### config.mk
export PLATFORM = asap7
export DESIGN_NAME = cdc_handshake_tx
export DESIGN_NICKNAME = d
export VERILOG_FILES = /design/src/rtl/cdc_handshake_pkg.sv /design/src/rtl/logic_cross_clock.sv /design/src/rtl/cdc_handshake_tx.sv
export SDC_FILE = /design/constraint.sdc
export NUM_CORES = 1
export LEC_CHECK = 0
export ABC_AREA = 1
export BUFFER_PORTS_ARGS = -buffer_cell BUFx2_ASAP7_75t_R
export CAP_MARGIN = 20
export CELL_PAD_IN_SITES_DETAIL_PLACEMENT = 1
export CELL_PAD_IN_SITES_GLOBAL_PLACEMENT = 2
export CORE_MARGIN = 1.2
export CORE_UTILIZATION = 30
export CORNER = WC
export DETAILED_ROUTE_END_ITERATION = 12
export GPL_ROUTABILITY_DRIVEN = 0
export PLACE_DENSITY_LB_ADDON = 0.08
export SYNTH_ARGS = -nofsm -noshare
export SYNTH_HDL_FRONTEND = slang
export SYNTH_SLANG_ARGS = --single-unit
### constraint.sdc
# times in ps, capacitances in fF
create_clock -name clk -period 347 [get_ports clk]
set_input_delay 34.7 -clock clk [delete_from_list [all_inputs] [get_ports clk]]
set_output_delay 34.7 -clock clk [all_outputs]
set_load 10 [all_outputs]
### src/rtl/cdc_handshake_pkg.sv
// Shared types and defaults for the two-phase CDC request/ack sender.
// Timeout support is built only with CDC_HANDSHAKE_TIMEOUT_EN defined.
package cdc_handshake_pkg;

  typedef enum logic [1:0] {
    ST_STARTUP  = 2'd0,
    ST_IDLE     = 2'd1,
    ST_WAIT_ACK = 2'd2
  } state_e;

  localparam int DEF_SYNC_STAGES    = 2;
  localparam int DEF_TIMEOUT_CYCLES = 1023;

endpackage

### src/rtl/logic_cross_clock.sv
// Multi-flop level synchroniser for a single asynchronous bit.
// Flops are intentionally unreset; the owner flushes them after reset.
module logic_cross_clock
  import cdc_handshake_pkg::*;
#(
  parameter int STAGES = DEF_SYNC_STAGES
) (
  input  logic clk,
  input  logic i_async,
  output logic o_sync
);

  logic [STAGES-1:0] r_sync;

  always_ff @(posedge clk) begin
    r_sync <= {r_sync[STAGES-2:0], i_async};
  end

  assign o_sync = r_sync[STAGES-1];

endmodule

### src/rtl/cdc_handshake_tx.sv
// Two-phase request/ack sender: one AXI-stream word per toggle of xfer_req.
// Define CDC_HANDSHAKE_TIMEOUT_EN to add the sticky timeout output.
module cdc_handshake_tx
  import cdc_handshake_pkg::*;
#(
  parameter int WIDTH          = 8,
  parameter int SYNC_STAGES    = DEF_SYNC_STAGES,
  parameter int TIMEOUT_CYCLES = DEF_TIMEOUT_CYCLES
) (
  input  logic             clk,
  input  logic             sreset,
  input  logic             axis_i_tvalid,
  output logic             axis_i_tready,
  input  logic [WIDTH-1:0] axis_i_tdata,
  output logic [WIDTH-1:0] xfer_data,
  output logic             xfer_req,
  input  logic             xfer_ack,
`ifdef CDC_HANDSHAKE_TIMEOUT_EN
  output logic             timeout,
`endif
  output logic             busy
);

  localparam int SCW = $clog2(SYNC_STAGES);

  if (WIDTH < 1 || SYNC_STAGES < 2 || TIMEOUT_CYCLES < 1) begin : g_bad_param
    $error("cdc_handshake_tx: illegal parameter value");
  end

  state_e             r_state;
  state_e             w_state_nxt;
  logic [SCW-1:0]     r_scnt;
  logic [WIDTH-1:0]   r_data;
  logic               r_req;
  logic               w_ack_sync;
  logic               w_accept;
  logic               w_scnt_last;

  logic_cross_clock #(
    .STAGES (SYNC_STAGES)
  ) u_ack_sync (
    .clk     (clk),
    .i_async (xfer_ack),
    .o_sync  (w_ack_sync)
  );

  assign w_scnt_last = (r_scnt == SCW'(SYNC_STAGES - 1));

  always_comb begin
    w_state_nxt = r_state;
    w_accept    = 1'b0;
    unique case (1'b1)
      (r_state == ST_STARTUP): begin
        if (w_scnt_last) w_state_nxt = ST_IDLE;
      end
      (r_state == ST_IDLE): begin
        if (axis_i_tvalid) begin
          w_accept    = 1'b1;
          w_state_nxt = ST_WAIT_ACK;
        end
      end
      (r_state == ST_WAIT_ACK): begin
        if (w_ack_sync == r_req) w_state_nxt = ST_IDLE;
      end
      default: w_state_nxt = ST_STARTUP;
    endcase
  end

  always_ff @(posedge clk) begin
    if (sreset) begin
      r_state <= ST_STARTUP;
      r_scnt  <= '0;
      r_req   <= 1'b0;
      r_data  <= '0;
    end else begin
      r_state <= w_state_nxt;
      r_scnt  <= (r_state == ST_STARTUP) ? r_scnt + SCW'(1) : '0;
      if (w_accept) begin
        r_data <= axis_i_tdata;
        r_req  <= ~r_req;
      end
    end
  end

  assign axis_i_tready = (r_state == ST_IDLE);
  assign busy          = (r_state != ST_IDLE);
  assign xfer_data     = r_data;
  assign xfer_req      = r_req;

`ifdef CDC_HANDSHAKE_TIMEOUT_EN
  localparam int TCW = $clog2(TIMEOUT_CYCLES + 1);

  logic [TCW-1:0] r_tcnt;
  logic           r_timeout;

  // Flag only; the far side may still answer late, so keep waiting.
  always_ff @(posedge clk) begin
    if (sreset) begin
      r_tcnt    <= '0;
      r_timeout <= 1'b0;
    end else if (w_accept) begin
      r_tcnt <= '0;
    end else if (r_state == ST_WAIT_ACK &&
                 r_tcnt != TCW'(TIMEOUT_CYCLES)) begin
      r_tcnt <= r_tcnt + TCW'(1);
      if (r_tcnt == TCW'(TIMEOUT_CYCLES - 1)) r_timeout <= 1'b1;
    end
  end

  assign timeout = r_timeout;
`endif

endmodule

### asap7_excerpts/config.mk
# Excerpt of asap7/config.mk
# The design's config.mk overrides what is set with ?=.
export DONT_USE_CELLS          = *x1p*_ASAP7* *xp*_ASAP7*
export DONT_USE_CELLS          += SDF* ICG*
export IO_PLACER_H             ?= M4
export IO_PLACER_V             ?= M5
export PLACE_DENSITY ?= 0.60
export MIN_ROUTING_LAYER       ?= M2
export MIN_CLK_ROUTING_LAYER   ?= M4
export MAX_ROUTING_LAYER       ?= M7
### asap7_excerpts/tech.lef
# Excerpt of asap7/lef/asap7_tech_1x_201209.lef
LAYER M1
  TYPE ROUTING ;
  DIRECTION VERTICAL ;
  PITCH 0.036 ;
  WIDTH 0.018 ;
END M1
LAYER M2
  TYPE ROUTING ;
  DIRECTION HORIZONTAL ;
  WIDTH 0.018 ;
  PITCH 0.045 0.036 ;
END M2
LAYER M3
  TYPE ROUTING ;
  DIRECTION VERTICAL ;
  PITCH 0.036 ;
  WIDTH 0.018 ;
END M3
LAYER M4
  TYPE ROUTING ;
  DIRECTION HORIZONTAL ;
  PITCH 0.048 ;
  WIDTH 0.024 ;
END M4
LAYER M5
  TYPE ROUTING ;
  DIRECTION VERTICAL ;
  PITCH 0.048 ;
  WIDTH 0.024 ;
END M5
LAYER M6
  TYPE ROUTING ;
  DIRECTION HORIZONTAL ;
  PITCH 0.064 ;
  WIDTH 0.032 ;
END M6
LAYER M7
  TYPE ROUTING ;
  DIRECTION VERTICAL ;
  PITCH 0.064 ;
  WIDTH 0.032 ;
  TYPE ROUTING ;
  DIRECTION VERTICAL ;
END M7
# Excerpt of asap7/lef/asap7sc7p5t_28_R_1x_220121a.lef
SITE asap7sc7p5t
  CLASS CORE ;
  SIZE 0.054 BY 0.270 ;
END asap7sc7p5t
### asap7_excerpts/setRC.tcl
# Excerpt of asap7/setRC.tcl
# Resistance in kohm and capacitance in fF, per um of wire. Final timing uses extracted values instead.
set_layer_rc -layer M2 -resistance 4.62311E-02 -capacitance 1.84542E-01
set_layer_rc -layer M3 -resistance 3.63251E-02 -capacitance 1.53955E-01
set_layer_rc -layer M4 -resistance 2.03083E-02 -capacitance 1.89434E-01
set_layer_rc -layer M5 -resistance 1.93005E-02 -capacitance 1.71593E-01
set_layer_rc -layer M6 -resistance 1.18619E-02 -capacitance 1.76146E-01
set_layer_rc -layer M7 -resistance 1.25311E-02 -capacitance 1.47030E-01
set_wire_rc -signal -resistance 3.23151E-02 -capacitance 1.73323E-01
set_wire_rc -clock -resistance 5.13971E-02 -capacitance 1.44549E-01
### asap7_excerpts/cells.lib
/* Excerpt of the cell library that the flow read, with its values unchanged. It holds, for a
   selection of cell families, the type with the most total area after synthesis (run 1). It also
   covers part of the worst setup path after synthesis (run 1). Delay tables are given for some arcs
   of that path. Further tables are examples, with their first few index points only. Units and
   nominal conditions, the same in each file, are given once. Other cells, attributes and tables are
   omitted. */
/* asap7/lib/NLDM/asap7sc7p5t_AO_RVT_SS_nldm_211120.lib.gz */
library (asap7sc7p5t_AO_RVT_SS_nldm_211120) {
  delay_model : table_lookup;
  capacitive_load_unit (1,ff);
  leakage_power_unit : "1pW";
  time_unit : "1ps";
  voltage_unit : "1V";
  nom_temperature : 100;
  nom_voltage : 0.63;
  operating_conditions (PVT_0P63V_100C) {
    process : 1;
    temperature : 100;
    voltage : 0.63;
  }
  cell (AOI21x1_ASAP7_75t_R) {
    area : 0.11664;
    leakage_power () {
      value : 1808.77;
    }
    pin (Y) {
      direction : output;
      function : "(!A1 * !B) + (!A2 * !B)";
    }
    pin (A1) {
      direction : input;
      capacitance : 1.02945;
    }
    pin (A2) {
      direction : input;
      capacitance : 0.885352;
    }
    pin (B) {
      direction : input;
      capacitance : 1.06635;
    }
  }
}
/* asap7/lib/NLDM/asap7sc7p5t_INVBUF_RVT_SS_nldm_220122.lib.gz */
library (asap7sc7p5t_INVBUF_RVT_SS_nldm_211120) {
  lu_table_template (delay_template_7x7_x1) {
    variable_1 : input_net_transition;
    variable_2 : total_output_net_capacitance;
  }
  cell (INVx1_ASAP7_75t_R) {
    area : 0.04374;
    leakage_power () {
      value : 707.158;
    }
    pin (Y) {
      direction : output;
      function : "!A";
    }
    pin (A) {
      direction : input;
      capacitance : 0.578766;
    }
  }
  cell (INVx3_ASAP7_75t_R) {
    area : 0.0729;
    pin (Y) {
      direction : output;
      function : "!A";
      timing () {
        related_pin : "A";
        timing_sense : negative_unate;
        timing_type : combinational;
        cell_fall (delay_template_7x7_x1) {
          index_1 ("5, 10, 20, 40, 80, 160, 320");
          index_2 ("1.44, 2.88, 5.76, 11.52, 23.04, 46.08, 92.16");
          values ( \
            "6.6227, 9.01092, 13.7301, 23.0647, 41.7038, 78.8235, 153.192", \
            "8.48408, 10.7849, 15.5199, 24.868, 43.4394, 80.6075, 154.987", \
            "11.2209, 14.3869, 19.3142, 28.6378, 47.1749, 84.3335, 158.761", \
            "14.9617, 19.5175, 26.2252, 36.3408, 54.9979, 92.0915, 166.119", \
            "19.9924, 26.2912, 36.0137, 49.9321, 70.5074, 107.595, 181.751", \
            "26.8484, 35.6306, 49.2485, 68.9588, 97.2567, 138.824, 212.603", \
            "35.8842, 48.1267, 66.9776, 94.812, 134.175, 191.672, 275.878" \
          );
        }
      }
    }
    pin (A) {
      direction : input;
      capacitance : 1.64217;
    }
  }
}
/* asap7/lib/NLDM/asap7sc7p5t_SEQ_RVT_SS_nldm_220123.lib */
library (asap7sc7p5t_SEQ_RVT_SS_nldm_220123) {
  lu_table_template (delay_template_7x7) {
    variable_1 : input_net_transition;
    variable_2 : total_output_net_capacitance;
  }
  power_lut_template (passive_power_template_7x1) {
    variable_1 : input_transition_time;
  }
  cell (DFFHQNx1_ASAP7_75t_R) {
    area : 0.2916;
    leakage_power () {
      value : 3148.24;
    }
    pin (QN) {
      direction : output;
      function : "IQN";
      timing () {
        related_pin : "CLK";
        timing_sense : non_unate;
        timing_type : rising_edge;
        cell_rise (delay_template_7x7) {
          index_1 ("5, 10, 20, 40, 80, 160, 320");
          index_2 ("0.72, 1.44, 2.88, 5.76, 11.52, 23.04, 46.08");
          values ( \
            "68.8935, 76.5347, 89.0468, 110.158, 148.157, 222.098, 369.315", \
            "70.7005, 78.3365, 90.8545, 111.962, 149.964, 223.905, 371.122", \
            "74.3807, 82.0118, 94.5251, 115.641, 153.635, 227.579, 374.803", \
            "81.1795, 88.81, 101.323, 122.435, 160.434, 234.392, 381.591", \
            "91.51, 99.1698, 111.686, 132.8, 170.79, 244.732, 391.961", \
            "106.218, 113.873, 126.389, 147.51, 185.513, 259.439, 406.666", \
            "126.752, 134.408, 146.944, 168.06, 206.058, 280.033, 427.459" \
          );
        }
      }
    }
    pin (CLK) {
      direction : input;
      capacitance : 0.446638;
      internal_power () {
        when : "(!D * !QN)";
        fall_power (passive_power_template_7x1) {
          index_1 ("5, 10, 20");
          values ( \
            "0.451302, 0.449199, 0.445102" \
          );
        }
      }
    }
    pin (D) {
      direction : input;
      capacitance : 0.524726;
    }
    ff (IQN,IQNN) {
      clocked_on : "CLK";
      next_state : "!D";
    }
  }
}
/* asap7/lib/NLDM/asap7sc7p5t_SIMPLE_RVT_SS_nldm_211120.lib.gz */
library (asap7sc7p5t_SIMPLE_RVT_SS_nldm_211120) {
  cell (NAND2x1_ASAP7_75t_R) {
    area : 0.08748;
    leakage_power () {
      value : 1019.9;
    }
    pin (Y) {
      direction : output;
      function : "(!A) + (!B)";
    }
    pin (A) {
      direction : input;
      capacitance : 0.924899;
    }
    pin (B) {
      direction : input;
      capacitance : 0.924444;
    }
  }
  cell (NOR2x1_ASAP7_75t_R) {
    area : 0.08748;
    leakage_power () {
      value : 1352.53;
    }
    pin (Y) {
      direction : output;
      function : "(!A * !B)";
    }
    pin (A) {
      direction : input;
      capacitance : 0.940205;
    }
    pin (B) {
      direction : input;
      capacitance : 0.955654;
    }
  }
}
---- Cells and area after synthesis (run 1), for the excerpt's cell types ----
cells by type
  cell              number  total area (um2)
  DFFHQNx1          14      4.082
  AOI21x1           9       1.050
  NAND2x1           10      0.875
  INVx1             12      0.525
  NOR2x1            4       0.350
  INVx3             1       0.073
  other types (10)  19      2.129
  all cells         69      9.083

---- Worst setup path after synthesis (run 1), arc by arc ----
Ideal clock, no wire load.
launch
  kind .................................... register -> register
  clock arrival at the launching flip-flop .. 0.0 ps
arc by arc
  cell      pins       edge in and out  input slew (ps)  fanout  load capacitance (fF)  cell delay (ps)  arrival at the output (ps)
  DFFHQNx1  CLK to QN  rise to rise     0.0              3       3.87                   94.5             94.5
  INVx3     A to Y     rise to fall     72.1             3       3.41                   26.6             121.2
  NAND2x2   B to Y     fall to rise     28.4             3       13.57                  60.4             181.6
  INVx5     A to Y     rise to fall     113.2            9       14.06                  49.0             230.6
  AO21x1    A1 to Y    fall to fall     53.9             1       0.88                   44.1             274.7
  AOI21x1   A2 to Y    fall to rise     17.8             1       0.52                   17.0             291.7
end of the path
  arrival time ............................ 291.7 ps
  required time ........................... 317.1 ps
  slack ................................... 25.4 ps

==> results of run 1 <==
[routing by layer]
metal,wire length (um),up-vias,share of wire,track usage
M4,18,13,0.10,0.0239
M3,77,29,0.44,0.0729
M2,68,296,0.39,0.0815
M5,11,0,0.063,0.0245
M7,0,-,0,0
M6,0,0,0,0
M1,-,269,-,-
[registers in the layout, summed over array words and instances, names as in the netlist]
name / count
u_ack_sync.r_sync: 2
r_state: 2
xfer_req: 1
xfer_data: 8
r_scnt: 1
[worst min-delay path, stage by stage]
cell and delay (ps):
BUFx2 24, NAND2x1 18, AOI21x1 16
[cell usage after synthesis, drive strengths merged]
cell type	number	area [um^2]
AOI21	9	1.05
AND3	1	0.0875
NAND3	1	0.160
AO21	8	0.700
OAI21	2	0.233
NAND2	11	1.02
INV	14	0.700
DFFHQN	14	4.08
XOR2	2	0.335
BUF	3	0.365
NOR2	4	0.350
[area by class of cell]
type                    count  share of cell area
multi-input cells          38               0.320
flip-flops and latches     14               0.332
inverters                  14              0.0569
well taps                  38              0.0902
repair buffers             29               0.173
clock buffers               4              0.0273
[repair_timing]
item	in CTS	in global routing
gates resized for setup	0	0
hold endpoints to repair	1	2
endpoints found under the setup margin	1	0
setup buffers	2	0
hold buffers	2	2
[kinds of logic after synthesis]
logic type,synth area share
XOR/XNOR,0.0369
AND/OR/NAND/NOR,0.178
flip-flops,0.449
AO/OA/AOI/OAI,0.218
buffers and inverters,0.117
[power groups by stage]
stage | Combinational (W) | Sequential (W) | Clock [W]
6_report | 0.0000413 | 0.0000463 | 0.0000233
5_1_grt | 0.0000435 | 0.0000466 | 0.0000258
4_1_cts | 0.0000414 | 0.0000464 | 0.0000243
3_5_place_dp | 0.0000394 | 0.0000487 | 0
3_3_place_gp | 0.0000391 | 0.0000486 | 0
2_1_floorplan | 0.0000327 | 0.0000483 | 0
[metrics by stage]
step | hold WS [ps] | util | total power, W
after floorplan | 18.7 | - | 0.0000810
after global routing | 0.161 | 0.439 | 0.000116
after global placement | 43.7 | 0.412 | 0.0000878
after CTS | 0.843 | 0.434 | 0.000112
after detailed placement | 43.8 | 0.412 | 0.0000881
final | 3.56 | 0.439 | 0.000111
[path summary, 6_finish.rpt]
| check | start | to | slack [ps] |
|---|---|---|---|
| setup / recovery | r_state[0] | axis_i_tready | 16 |
| hold / removal | axis_i_tdata[5] | xfer_data[5] | 4 |
| setup reg to reg | r_state[1] | xfer_req | 47 |
| hold reg to reg | u_ack_sync.r_sync[0] | u_ack_sync.r_sync[1] | 64 |
==> impl_results.md, run 1 <==
* Run status: completed
* Total wire length after detailed routing at 175 um
* Fin nets at 112
* Worst slew margin at 0.649
* Ratio of cells with drive above 1 in the final layout at 0.374
* Worst setup EP type: output port
* Final non-filler cell area at 12.3 um^2
* Final Cycle Share at 0.953
* Cell internal pwr at slightly below 0.00007 W
* Number of clock sinks at 14
* Clock root cell: BUFx2
* Number of buffers added by the clock tree synthesis step at 3
* Library cell contributing the largest single delay on the critical path: DFFHQNx1
* Overall track demand over capacity in global routing at 0.0409
* Area Overhead vs Synth at 35.3%
* Net load switching power at 0.0000431 W
* Number of max-slew violations in the final report at 0
* Peak supply drop at 2540 uV
* Pre-CTS worst setup slack at approximately 50 ps
* DR DRC count at 0
* Initial cell density of the core at 0.325
* Pwr per Cell Area at roughly 9000 nW/um^2
* Switching power as a share of total power at 0.389
* Area used by multi-input combinational logic at 3.94 um^2
* Full die area at between 60 and 70 um^2
* Routed wirelength normalized by instance count at roughly 1.3 um
* Bufs on Longest Clock Path at 2
* Min cycle time layout at approximately 330 ps
* Pin count of the biggest net entering global routing at 13
* Detailed placement HPWL at 131 um
* Number of max-cap violations at 0
* Setup violators final at 0
* Delay contributed by the slowest stage of the critical path at 98 ps
* Clock tree from TritonCTS: built
* Clock latency on the worst-skew pair at 63 ps
* Most common cell after layout, fill and taps aside: BUFx2
* FF-to-FF path depth at 5
* Area of all sequential standard cells at 4.08 um^2
* Leakage at 146 nW
* Count of boundary I/O pins at 23
* Die boundary width at 7.90 um
* Count of routing violations after the opening detailed-route iteration at 1
* Crit path buf inv count at 3
* Non-filler instance count after layout at 137
* RSZ-0062 raised after global routing: no
* Cell depth of the worst min-delay path at 3
* Final Hold Fails at 0
* Commonest cells after routing, fill and taps aside: BUFx2, DFFHQNx1, INVx1
* TritonRoute pass-1 iters at 2
* Inst Count DP at 127
* Part of the power in combinational logic at 0.372
* Part of the total power dissipated in the clock network at 0.210
* Vias per cell at 4.43
* Core region area at approximately 28 um^2
* Post-synthesis net count at 81
* Upper clock frequency limit at 3020 MHz
* Sequential power share at 0.418
* Setup TNS at 0 ps
* Synth Register Bits at 14
* Tightest Pin Transition at around 110 ps
* CP Max Fanout at 9
* Final worst slack at 16.3 ps
* H-tree lvl count at 1
* Count of input and output buffers at 22
* Number of global-route vias before repair at 666
* Synthesized netlist cell count at 69
* Critical path depth in cells at 4
* CP required at 312 ps
* Family with the most delay on the worst path: buffers and inverters
* Antenna Violating Nets Remaining at 0
* Wire length of the first global-routing pass at 298 um
* Vias post-DR at 607
* Post-place instance area at 11.5 um^2
* Die boundary height at 7.90 um
* Global route total overflow at 0
* Warnings from Yosys at 1
* Clock-pin slew reported for the worst setup and hold paths after clock tree synthesis at 40 ps
* Netlist Area Pre-Place at 9.08 um^2
* Site row count at 19
* Portion of the post-synthesis area used by sequential elements at 0.449
* Arrival @ worst endpoint at 296 ps
* Layout filler cell count at 193
* Startpoint-to-endpoint class of the critical path: flop to output port
* Average cell area after synthesis at 0.132 um^2
* Crit path cell chain: INVx3 -> NAND2x2 -> INVx5 -> BUFx2
* Final Skew at between 4 and 5 ps
* Number of antenna repair diodes at 0
* Min-delay worst type: input pin to flop
* Startpoint class of the critical path: flop
* Number of different library cells in the post-synthesis netlist at 16
No activity file was read; power rests on OpenSTA's default activity.
==> run 2, diff against run 1 <==
CAP_MARGIN = default   (was 20)
SYNTH_HIERARCHICAL = 1   (was default)
SYNTH_MINIMUM_KEEP_SIZE = 0   (was default)
==> impl_results.md, run 2 <==
* Antenna Violating Nets Remaining at 0
* Count of boundary I/O pins at 23
* Cell type contributing the most total cell area after synthesis: DFFHQNx1
* CP required at 312 ps
* Number of global-route vias before repair at 655
* Min cycle time layout at 333 ps
* Worst setup EP type: output port
* Layout filler cell count at 199
* Final non-filler cell area at 12.2 um^2
* Core region area at roughly 28 um^2
* Clock latency on the worst-skew pair at about 60 ps
* Most common cell after layout, fill and taps aside: BUFx2
* Share of flip-flops with an asynchronous set or reset after synthesis at 0
* Ratio of cells with drive above 1 in the final layout at 0.367
* RSZ-0062 raised after global routing: no
* Startpoint-to-endpoint class of the critical path: flop to output port
* Arrival @ worst endpoint at ~300 ps
* Delay contributed by the slowest stage of the critical path at around 110 ps
* Flip-flop count of the largest register, all copies and words added at 8
* Peak supply drop at 3180 uV
* Pwr per Cell Area at 8550 nW/um^2
* Full die area at 63.1 um^2
* Die boundary width at 7.95 um
* Run status: completed
* Number of buffers added by the clock tree synthesis step at 3
* Count of input and output buffers at 22
* Synthesized netlist cell count at 71
* Dominant cell by count in the synthesized netlist: DFFHQNx1
* CP Max Fanout at 9
* Upper clock frequency limit at 3000 MHz
* Vias post-DR at 631
* Clock-pin slew reported for the worst setup and hold paths after clock tree synthesis at 38 ps
* Final Skew at 3.75 ps
* Netlist Area Pre-Place at 9.23 um^2
* TritonRoute pass-1 iters at 2
* Final Power at between 0.0001 and 0.00015 W
* Post-synthesis net count at 83
* Initial cell density of the core at 0.330
* Overall track demand over capacity in global routing at 0.0385
* Final worst slack at 14.1 ps
* Area of all sequential standard cells at between 4 and 5 um^2
* Min-delay worst type: input pin to flop
* Commonest cells after routing, fill and taps aside: BUFx2, DFFHQNx1, INVx1
* DR DRC count at 0
* Setup TNS at 0 ps
* Tightest Pin Transition at between 100 and 150 ps
* Final Cycle Share at 0.959
* Routed length on M4 at 20 um
* Total wire length after detailed routing at 167 um
* Area Overhead vs Synth at 31.9%
* Pre-CTS worst setup slack at around 53 ps
* Worst slew margin at 0.654
* Number of max-cap violations at 0
* Global route total overflow at 0
* Post-cts sizing count at 0
* Pin count of the biggest net entering global routing at 13
* Warnings from Yosys at 33
* Routed wirelength normalized by instance count at 1.23 um
* Number of clock sinks at 14
* Average cell area after synthesis at between 0.1 and 0.15 um^2
* Leading cell types by count after synthesis: DFFHQNx1, INVx1, AOI21x1, NAND2x1, AO21x1
* Final Hold Fails at 0
* Clock root cell: BUFx2
* Ranking of synthesized cells by area: DFFHQNx1, AOI21x1, NAND2x1, AO21x1, INVx1
* H-tree lvl count at 1
* Setup slack of the most critical reg-to-reg path at around 72 ps
* Family with the most delay on the worst path: flip-flops
* Bufs on Longest Clock Path at 2
* M3 Wirelength at 76 um
* Crit path cell chain: NAND2x2 -> INVx5 -> BUFx2
* Count of routing violations after the opening detailed-route iteration at 6
* Vias per cell at 4.64
* Die boundary height at 7.95 um
* Area used by multi-input combinational logic at 3.98 um^2
* Portion of the post-synthesis area used by sequential elements at 0.442
* M2 WL at 58 um
* Detailed placement HPWL at ~130 um
* Proportion of netlist area held by the largest area contributor at 0.442
* Setup violators final at 0
* Library cell contributing the largest single delay on the critical path: DFFHQNx1
* Leakage at ~140 nW
* Crit path buf inv count at 2
* Site row count at 19
* Startpoint class of the critical path: flop
* Synth Register Bits at 14
* Fin nets at 112
* Number of antenna repair diodes at 0
* Number of different library cells in the post-synthesis netlist at 16
* Clock tree from TritonCTS: built
* Final Core Density at 0.435
* Wire length of the first global-routing pass at ~290 um
* Number of max-slew violations in the final report at 0
* Synth Flop Type: DFFHQNx1
* Post-place instance area at 11.7 um^2
## run 2: stage by stage
| step | hold slack (ps) | instances |
|---|---|---|
| after floorplan | 18.7 | 71 |
| after global placement | 43.8 | 129 |
| after detailed placement | 43.8 | 129 |
| after CTS | 3.60 | 135 |
| after global routing | 3.63 | 136 |
| final | 5.50 | 136 |
## run 2: kinds of logic (layout without fill, tap and decap cells)
group,count (synthesis),in the layout,synth area share
AOI/OAI and AO/OA,20,20,0.227
and+or+nand+nor,18,18,0.185
buffers and inverters,18,45,0.126
DFF,14,14,0.442
xor gates and xnor gates,1,1,0.0190
## run 2: metal layers
layer  share of wire  track usage  vias up
M1                 -            -      270
M2              0.35       0.0747      312
M3              0.46       0.0714       34
M4              0.12       0.0237       15
M5             0.072       0.0201        0
M6                 0            0        0
M7                 0            0        -
## run 2: path summary, 6_finish.rpt
path | startpoint | endpoint | depth (start not counted)
setup / recovery | r_state[1] | axis_i_tready | 3
hold / removal | axis_i_tdata[2] | xfer_data[2] | 3
setup reg to reg | r_state[0] | xfer_data[7] | 5
hold reg to reg | u_ack_sync/r_sync[0] | u_ack_sync/r_sync[1] | 1
## run 2: final cells by class
type / instances / share of cell area
Clock buffer: 3 / 0.0180
Inverter: 15 / 0.0659
Multi-Input combinational cell: 39 / 0.327
Sequential cell: 14 / 0.335
Tap cell: 38 / 0.0910
Timing Repair Buffer: 27 / 0.163
## run 2: what timing repair did
action | 4_1_cts | 5_1_grt
setup endpoints to repair | 1 | 1
setup buffers | 1 | 1
hold buffers | 2 | 0
hold endpoints to repair | 1 | 0
## run 2: worst min-delay path, delay by kind of cell
| family | cells | cell delay (ps) |
|---|---|---|
| buffers and inverters | 1 | 24 |
| AND/OR/NAND/NOR | 1 | 18 |
| AO/OA/AOI/OAI | 1 | 15 |
## run 2: power by group
| group | switching, W | internal, W | leakage (nW) |
|---|---|---|---|
| sequential | 0.00000288 | 0.0000435 | 37.8 |
| combinational | 0.0000269 | 0.0000122 | 104 |
| clock | 0.0000115 | 0.00000696 | 2.83 |
